$ cat src/rtl/uart_rx_sipo.sv
// UART receiver: 2-flop synchroniser, mid-bit sampling, 8N1 frame to a valid/ready byte.
// Define UART_RX_PARITY_EN to add an even-parity bit and the parity_err output.
module uart_rx_sipo #(
  parameter int CLKS_PER_BIT = 868
) (
  input  logic       clk,
  input  logic       rst,
  input  logic       rx_in,
  output logic [7:0] data_out,
  output logic       data_valid,
  input  logic       data_ready,
  output logic       frame_err,
`ifdef UART_RX_PARITY_EN
  output logic       parity_err,
`endif
  output logic       overrun
);

  localparam int CW = $clog2(CLKS_PER_BIT);
  localparam int H  = CLKS_PER_BIT / 2;
  localparam logic [CW-1:0] HALF_LAST = CW'(H - 1);
  localparam logic [CW-1:0] BIT_LAST  = CW'(CLKS_PER_BIT - 1);

  typedef enum logic [2:0] {IDLE, START, DATA, PARITY, STOP, WAIT_IDLE} state_t;

  state_t        state;
  logic [CW-1:0] cnt;
  logic [2:0]    bit_idx;
  logic [7:0]    sr;
  logic          rx_meta, rx_s, rx_prev;
  logic          complete;

  // rx_prev lets IDLE react only to a genuine 1->0 transition of the synchronised line
  always_ff @(posedge clk) begin
    if (rst) begin
      rx_meta <= 1'b1;
      rx_s    <= 1'b1;
      rx_prev <= 1'b1;
    end else begin
      rx_meta <= rx_in;
      rx_s    <= rx_meta;
      rx_prev <= rx_s;
    end
  end

`ifdef UART_RX_PARITY_EN
  logic par_bad;
  assign complete = (state == STOP) && (cnt == BIT_LAST) && rx_s && !par_bad;
`else
  assign complete = (state == STOP) && (cnt == BIT_LAST) && rx_s;
`endif

  always_ff @(posedge clk) begin
    if (rst) begin
      state      <= IDLE;
      cnt        <= '0;
      bit_idx    <= '0;
      sr         <= '0;
      data_out   <= '0;
      data_valid <= 1'b0;
      frame_err  <= 1'b0;
      overrun    <= 1'b0;
`ifdef UART_RX_PARITY_EN
      par_bad    <= 1'b0;
      parity_err <= 1'b0;
`endif
    end else begin
      frame_err <= 1'b0;
      overrun   <= 1'b0;
`ifdef UART_RX_PARITY_EN
      parity_err <= 1'b0;
`endif

      // A completion coinciding with an accept reloads without dropping data_valid
      if (complete) begin
        if (!data_valid || data_ready) begin
          data_out   <= sr;
          data_valid <= 1'b1;
        end else begin
          overrun <= 1'b1;
        end
      end else if (data_valid && data_ready) begin
        data_valid <= 1'b0;
      end

      case (state)
        IDLE: begin
          if (rx_prev && !rx_s) begin
            state <= START;
            cnt   <= '0;
          end
        end
        START: begin
          if (cnt == HALF_LAST) begin
            cnt     <= '0;
            bit_idx <= '0;
            state   <= rx_s ? IDLE : DATA;
          end else begin
            cnt <= cnt + CW'(1);
          end
        end
        DATA: begin
          if (cnt == BIT_LAST) begin
            cnt <= '0;
            sr  <= {rx_s, sr[7:1]};
            if (bit_idx == 3'd7) begin
`ifdef UART_RX_PARITY_EN
              state <= PARITY;
`else
              state <= STOP;
`endif
            end else begin
              bit_idx <= bit_idx + 3'd1;
            end
          end else begin
            cnt <= cnt + CW'(1);
          end
        end
`ifdef UART_RX_PARITY_EN
        PARITY: begin
          if (cnt == BIT_LAST) begin
            cnt        <= '0;
            par_bad    <= ^{sr, rx_s};
            parity_err <= ^{sr, rx_s};
            state      <= STOP;
          end else begin
            cnt <= cnt + CW'(1);
          end
        end
`endif
        STOP: begin
          if (cnt == BIT_LAST) begin
            cnt <= '0;
            if (rx_s) begin
              state <= IDLE;
            end else begin
              frame_err <= 1'b1;
              state     <= WAIT_IDLE;
            end
          end else begin
            cnt <= cnt + CW'(1);
          end
        end
        WAIT_IDLE: begin
          if (rx_s) state <= IDLE;
        end
        default: state <= IDLE;
      endcase
    end
  end

endmodule

$ cat config.mk
export PLATFORM = asap7
export DESIGN_NAME = uart_rx_sipo
export DESIGN_NICKNAME = d
export VERILOG_FILES = /design/src/rtl/uart_rx_sipo.sv
export SDC_FILE = /design/constraint.sdc
export NUM_CORES = 1
export LEC_CHECK = 0
export BUFFER_PORTS_ARGS = -buffer_cell BUFx2_ASAP7_75t_R
export CORE_MARGIN = 1.5
export CORE_UTILIZATION = 50
export CORNER = BC
export CTS_CLUSTER_SIZE = 30
export DETAILED_ROUTE_END_ITERATION = 7
export GPL_ROUTABILITY_DRIVEN = 1
export PLACE_DENSITY = 0.69
export SLEW_MARGIN = 20
export SYNTH_ARGS = -nofsm -noshare
export SYNTH_HDL_FRONTEND = slang
export SYNTH_SLANG_ARGS = --single-unit
$ cat constraint.sdc
# times in ps, capacitances in fF
create_clock -name clk -period 205 [get_ports clk]
set_clock_uncertainty 15 [all_clocks]
set_input_delay 20.5 -clock clk [delete_from_list [all_inputs] [get_ports clk]]
set_output_delay 20.5 -clock clk [all_outputs]
set_load 2 [all_outputs]
==> results.txt, run 1 <==
crit end category -> register
number of cells produced by synthesis -> 206
Max Fanout on Critical Path -> 5
setup slack, reg-to-reg -> -10 ps
total detailed-routing wirelength -> 447 um
r2r startpoint -> state[1]$_SDFFE_PP0P_
Clk network pwr share -> 23.4%
number of design-rule violations left by the first detailed-router iteration -> 37
wire per inst -> 1.46 um
final weighted congestion in routability-driven placement -> 0.550
DRC violation count after routing -> 0
Synth area leaders -> DFFHQNx1 41%, OA211x2 8.7%, NAND2x1 7.8%, INVx1 5.2%, AND3x1 4.9%
Internal Dissipation -> 476 uW
fin. max-slew vios -> 0
first-pass GRT wire length -> 750 um
WHS -> 7.39 ps
cell depth of the worst flop-to-flop path -> 6
minimum setup slack in the final design -> -10.5 ps
worst stage delay on the critical path -> 55 ps
clock latency reported for the late side of the worst-skew pair -> 38 ps
Post-Syn Area -> 26.8 sq um
Setup Slack @ Placement -> -11.1 ps
top-area cell type share of the netlist area -> 41.4%
worst slew margin relative to its limit -> 76.4%
VDD IR max -> 0.00456 V
source of the critical timing path -> state[1]$_SDFFE_PP0P_
final core utilization -> 64.0%
data arrival time of the critical path -> 231 ps
number of H-tree levels -> 2
buffers and inverters on the worst path -> 0
switching pwr -> 201 uW
TritonCTS Buffers -> 5
sum of routed wire segments on M2 -> 173 um
Detail Route Antenna Nets -> 0
root buffer selected by CTS -> BUFx2
depth of the critical timing path with buffers and inverters included -> 6
Via Count -> 1879
type of element launching the critical path -> register
maximum number of pins on one net before global-route repair -> 21
worst setup path class -> register to register
Pleak -> 0.0234 uW
Yosys warning count -> 1
setup repair after global routing missed its margin -> true
total half-perimeter wirelength after legalization and detailed placement -> 327 um
cell chain of the critical path -> AND2x4 > OA211x2 > OR2x2 > OR3x2 > XOR2x2 > AND2x2
Starting Density -> 52.3%
maximum buffer depth of the clock tree -> 2
DR WL M4 -> 27 um
combinational share of power -> 30.3%
share of the cycle needed by the critical path after routing -> 105%
cell accounting for the most synthesized area -> DFFHQNx1
Final setup violation count -> 7
Total Neg Setup Slack -> -37.4 ps
power density over cell area -> 20700 nW/um^2
status -> finished with violations
post-synthesis net count -> 210
count of antenna diodes in the layout -> 0
fraction of registers with async set/reset -> 0%
total core area -> 51.2 sq um
final-report hold violation count -> 0
per-cell via count in the routed design -> 6.12
sequential share of the synthesized area -> 41.4%
Critical Path Sink -> cnt[4]$_SDFFE_PP0P_
maximum clock frequency -> 4640 MHz
average size of a mapped cell -> 0.130 sq um
Net count, final -> 258
ys flop type -> DFFHQNx1
boundary pin count -> 15
part of the total power dissipated in sequential elements -> 46.4%
capturing point of the worst reg2reg path -> cnt[4]$_SDFFE_PP0P_
number of max-cap violations -> 0
Detail Route M3 WL -> 237 um
largest delay contributor family on the critical path -> simple AND/OR/NAND/NOR gates
count of port buffers added during placement -> 14
Worst-path clk slew -> 25 ps
share of total power consumed by net switching -> 29.7%
final critical-path required period -> 215 ps
Slew @ Worst Pin -> 75.4 ps
synth unique cells -> 33
total grt overflow -> 0
leading post-synthesis cells by instance count -> 38 x DFFHQNx1, 32 x INVx1, 24 x NAND2x1
Total GRT Usage -> 5.12%
Pre-Repair DR Iteration Count -> 4
CP max stage cell -> DFFHQNx2
Clock Sinks -> 38
Synth-to-Final Area Change -> 22.4%
CTS tree -> done
Cell Rows -> 26
min-delay worst type -> input pin to register
Req. time, crit path -> 220 ps
number of register bits inferred by synthesis -> 38
via count of the first global-routing pass -> 1772
overall die height -> 10.3 um
share of cells above drive strength 1 -> 46.3%
die span in x -> 10.3 um
overall die area -> 106 sq um
violations in the final reports -> negative setup slack
count leader, synth -> DFFHQNx1
worst min-delay path by stage:
stage,end,cells past startpoint,slack [ps],start
CTS,rx_meta$_SDFF_PP1_,4,6,rst
global placement,rx_s$_SDFF_PP1_,1,16,rx_meta$_SDFF_PP1_
floorplan,rx_meta$_SDFF_PP1_,1,10,rx_in
global route,rx_meta$_SDFF_PP1_,4,7,rst
finish,rx_meta$_SDFF_PP1_,4,7,rst
detailed placement,rx_s$_SDFF_PP1_,1,16,rx_meta$_SDFF_PP1_
flip-flops by register name (all words and copies together), names as in the netlist:
name / flops
cnt: 10
data_out: 8
sr: 8
bit_idx: 3
state: 3
data_valid: 1
frame_err: 1
overrun: 1
rx_meta: 1
rx_prev: 1
rx_s: 1
cell usage in the layout (no fill, tap or decap):
master	instances
OA211x2	20
OR3x2	2
XNOR2x2	1
OAI21x1	8
OA21x2	7
BUFx6f	6
INVx1	32
AO31x2	1
AND5x2	2
XOR2x2	2
BUFx4f	4
AO32x1	1
NAND2x1	24
BUFx2	26
AND4x1	2
OR4x1	2
OR3x1	5
AO33x2	1
OR2x2	4
AO21x1	1
BUFx3	25
AO221x2	1
AND2x2	6
NOR2x1	9
AND3x2	1
AND3x1	14
XNOR2x1	1
AOI21x1	1
AO22x1	2
DFFHQNx2	4
DFFHQNx1	34
AND4x2	2
OR5x1	1
AND2x4	3
cell families (layout without fill, tap and decap cells):
group,Yosys count,in the layout,share of synthesized area (%)
buffers and inverters,45,93,10.1
and+or+nand+nor,77,77,27.3
xor gates and xnor gates,4,4,2.45
AOI/OAI and AO/OA,42,43,18.7
DFF,38,38,41.4
worst register-to-register path, delay by kind of cell, from the launching register on:
| family | cells | stage delay (ps) |
|---|---|---|
| and+or+nand+nor | 4 | 84 |
| DFF | 1 | 55 |
| AOI/OAI and AO/OA | 1 | 27 |
| xor gates and xnor gates | 1 | 26 |
timing repair:
| item | 4_1_cts | 5_1_grt |
|---|---|---|
| gates cloned | 0 | 1 |
| setup endpoints to repair | 10 | 24 |
| hold buffers | 7 | 0 |
| gates resized for setup | 3 | 1 |
| setup buffers | 2 | 1 |
| hold endpoints to repair | 5 | 0 |
| pin swaps | 2 | 5 |
through the flow:
step	total power, uW	instances	instance area, sq um
after floorplan	478	206	27.0
after global placement	515	288	31.0
after detailed placement	517	288	31.0
after CTS	671	305	32.5
after global routing	696	307	32.7
final	677	307	32.7
cell type report:
type | count | area, sq um
clock buffers | 8 | 0.714
fillers | 258 | 18.4
inverters | 32 | 1.40
multi-input cells | 124 | 13.3
flip-flops and latches | 38 | 11.1
well taps | 52 | 1.52
repair buffers | 53 | 4.71
layer usage:
metal / up-vias / part of all wire, % / track usage (%)
M5: 0 / 1.8 / 1.27
M2: 998 / 39 / 10.6
M7: - / 0 / 0
M6: 0 / 0 / 0
M3: 85 / 53 / 11.0
M4: 13 / 6.0 / 1.67
M1: 783 / - / -
power by group through the flow:
stage	logic, uW	registers (uW)	clock network [uW]
2_1_floorplan	160	318	0
3_3_place_gp	192	323	0
3_5_place_dp	193	324	0
4_1_cts	197	314	161
5_1_grt	213	315	168
6_report	205	314	158
No activity file was read; power rests on OpenSTA's default activity.
==> run 2, diff against run 1 <==
Settings changed: HOLD_SLACK_MARGIN from default to 10.0.
==> run 2 against run 1 <==
The flow still finishes with violations (negative setup slack). Worst hold slack improved by 3.2 ps. Die area unchanged. Setup slack got worse by 0.15 ps. Largest cell class unchanged. Cell area increased by 0.22%. Clock power about the same. Cell count increased by 0.33%. Maximum frequency about the same. Critical endpoint unchanged. Highest routed layer unchanged. Register-to-register slack about the same.
==> results.txt, run 2 (synthesized netlist as in run 1, its figures left out) <==
status -> finished with violations
violations in the final reports -> negative setup slack
cell chain of the critical path -> AND2x4 > OA211x2 > OR2x2 > OR3x2 > XOR2x2 > AND2x2
Clock Sinks -> 38
Detail Route Antenna Nets -> 0
count of port buffers added during placement -> 14
worst hold start -> rst
Pre-Repair DR Iteration Count -> 2
flip-flop count of the largest register after layout -> 10
Synth-to-Final Area Change -> 22.7%
Total GRT Usage -> 5.13%
number of design-rule violations left by the first detailed-router iteration -> 41
Starting Density -> 52.3%
top library cells by usage in the layout, fill and taps aside -> 34 x DFFHQNx1, 32 x INVx1, 27 x BUFx2
Net count, final -> 259
worst hold endpoint -> state[2]$_SDFFE_PP0P_
CP max stage cell -> DFFHQNx2
maximum number of pins on one net before global-route repair -> 21
final-report hold violation count -> 0
power density over cell area -> 20600 nW/um^2
setup repair after global routing missed its margin -> true
switching pwr -> 201 uW
Max Fanout on Critical Path -> 5
final critical-path required period -> 216 ps
largest delay contributor family on the critical path -> simple AND/OR/NAND/NOR gates
Internal Dissipation -> 476 uW
cell depth of the worst flop-to-flop path -> 6
Pleak -> 0.0235 uW
data arrival time of the critical path -> 231 ps
Clk network pwr share -> 23.4%
register with the most flip-flops -> cnt
final weighted congestion in routability-driven placement -> 0.550
Via Count -> 1853
min-delay worst type -> input pin to register
maximum buffer depth of the clock tree -> 2
setup slack, reg-to-reg -> -11 ps
top flop regs -> cnt: 10 flops, data_out: 8 flops, sr: 8 flops
Slew @ Worst Pin -> 75.3 ps
part of the total power dissipated in sequential elements -> 46.4%
total grt overflow -> 0
number of filler cells placed in the layout -> 257
clock latency reported for the late side of the worst-skew pair -> 38 ps
commonest non-fill, non-tap cell in the layout -> DFFHQNx1
capturing point of the worst reg2reg path -> cnt[4]$_SDFFE_PP0P_
worst stage delay on the critical path -> 55 ps
minimum setup slack in the final design -> -10.6 ps
overall die height -> 10.3 um
count of antenna diodes in the layout -> 0
root buffer selected by CTS -> BUFx2
CTS tree -> done
Req. time, crit path -> 220 ps
per-cell via count in the routed design -> 6.02
total core area -> 51.2 sq um
share of cells above drive strength 1 -> 46.5%
total detailed-routing wirelength -> 446 um
combinational share of power -> 30.3%
boundary pin count -> 15
WHS -> 10.6 ps
share of the cycle needed by the critical path after routing -> 105%
Worst-path clk slew -> 25 ps
r2r startpoint -> state[1]$_SDFFE_PP0P_
TritonCTS Buffers -> 5
worst hold path stage count -> 5
VDD IR max -> 0.00455 V
first-pass GRT wire length -> 754 um
type of element launching the critical path -> register
number of H-tree levels -> 2
die span in x -> 10.3 um
DRC violation count after routing -> 0
overall die area -> 106 sq um
wire per inst -> 1.45 um
maximum clock frequency -> 4640 MHz
Final setup violation count -> 7
worst setup path class -> register to register
crit end category -> register
buffers and inverters on the worst path -> 0
Cell Rows -> 26
share of total power consumed by net switching -> 29.7%
total power after layout -> 677 uW
worst slew margin relative to its limit -> 76.5%
number of max-cap violations -> 0
via count of the first global-routing pass -> 1778
total half-perimeter wirelength after legalization and detailed placement -> 327 um
fin. max-slew vios -> 0
## run 2: power groups by stage
stage | Combinational [uW] | Clock [uW] | Sequential (uW)
final | 205 | 158 | 314
after global routing | 213 | 168 | 315
after CTS | 197 | 161 | 314
after detailed placement | 193 | 0 | 324
after floorplan | 160 | 0 | 318
after global placement | 192 | 0 | 323
## run 2: worst max-delay path by stage
stage	end	slack, ps	cells after the start	start
after CTS	cnt[4]$_SDFFE_PP0P_	-8	6	state[0]$_SDFFE_PP0P_
after detailed placement	cnt[4]$_SDFFE_PP0P_	-11	6	state[1]$_SDFFE_PP0P_
after global routing	cnt[4]$_SDFFE_PP0P_	-13	6	state[0]$_SDFFE_PP0P_
after floorplan	cnt[4]$_SDFFE_PP0P_	-12	7	state[1]$_SDFFE_PP0P_
final	cnt[4]$_SDFFE_PP0P_	-11	6	state[1]$_SDFFE_PP0P_
after global placement	cnt[4]$_SDFFE_PP0P_	-9	6	state[1]$_SDFFE_PP0P_
## run 2: through the flow
| stage | area [sq um] | setup slack [ps] | setup TNS (ps) | util, % | std cells |
|---|---|---|---|---|---|
| after floorplan | 27.0 | -11.5 | -34.8 | - | 206 |
| final | 32.8 | -10.6 | -38.5 | 64.1 | 308 |
| after global routing | 32.8 | -13.0 | -100 | 64.1 | 308 |
| after CTS | 32.6 | -8.47 | -27.5 | 63.7 | 306 |
| after detailed placement | 31.0 | -11.1 | -94.3 | 60.6 | 288 |
| after global placement | 31.0 | -8.72 | -58.1 | 60.6 | 288 |
## run 2: worst min-delay path, delay by kind of cell
kind	cells	cell delay, ps
buf+inv	3	37
compound gates	2	19
## run 2: area by class of cell
class | instances | area, sq um | share of cell area [%]
well taps | 52 | 1.52 | 4.62
multi-input cells | 124 | 13.3 | 40.4
repair buffers | 54 | 4.78 | 14.6
inverters | 32 | 1.40 | 4.26
flip-flops and latches | 38 | 11.1 | 33.9
clock buffers | 8 | 0.714 | 2.18
## run 2: per-layer routing
| metal | vias up | global-route usage (%) | routed length, um |
|---|---|---|---|
| M2 | 980 | 10.7 | 177 |
| M4 | 13 | 1.67 | 26 |
| M3 | 75 | 10.9 | 233 |
| M6 | 0 | 0 | 0 |
| M1 | 785 | - | - |
| M5 | 0 | 1.27 | 8 |
| M7 | - | 0 | 0 |
## run 2: what timing repair did
action / 4_1_cts / 5_1_grt
endpoints found under the setup margin: 10 / 24
gates cloned: 0 / 1
resized for setup: 3 / 1
setup buffers: 2 / 1
hold buffers: 8 / 0
pin swaps: 2 / 5
endpoints found under the hold margin: 7 / 0
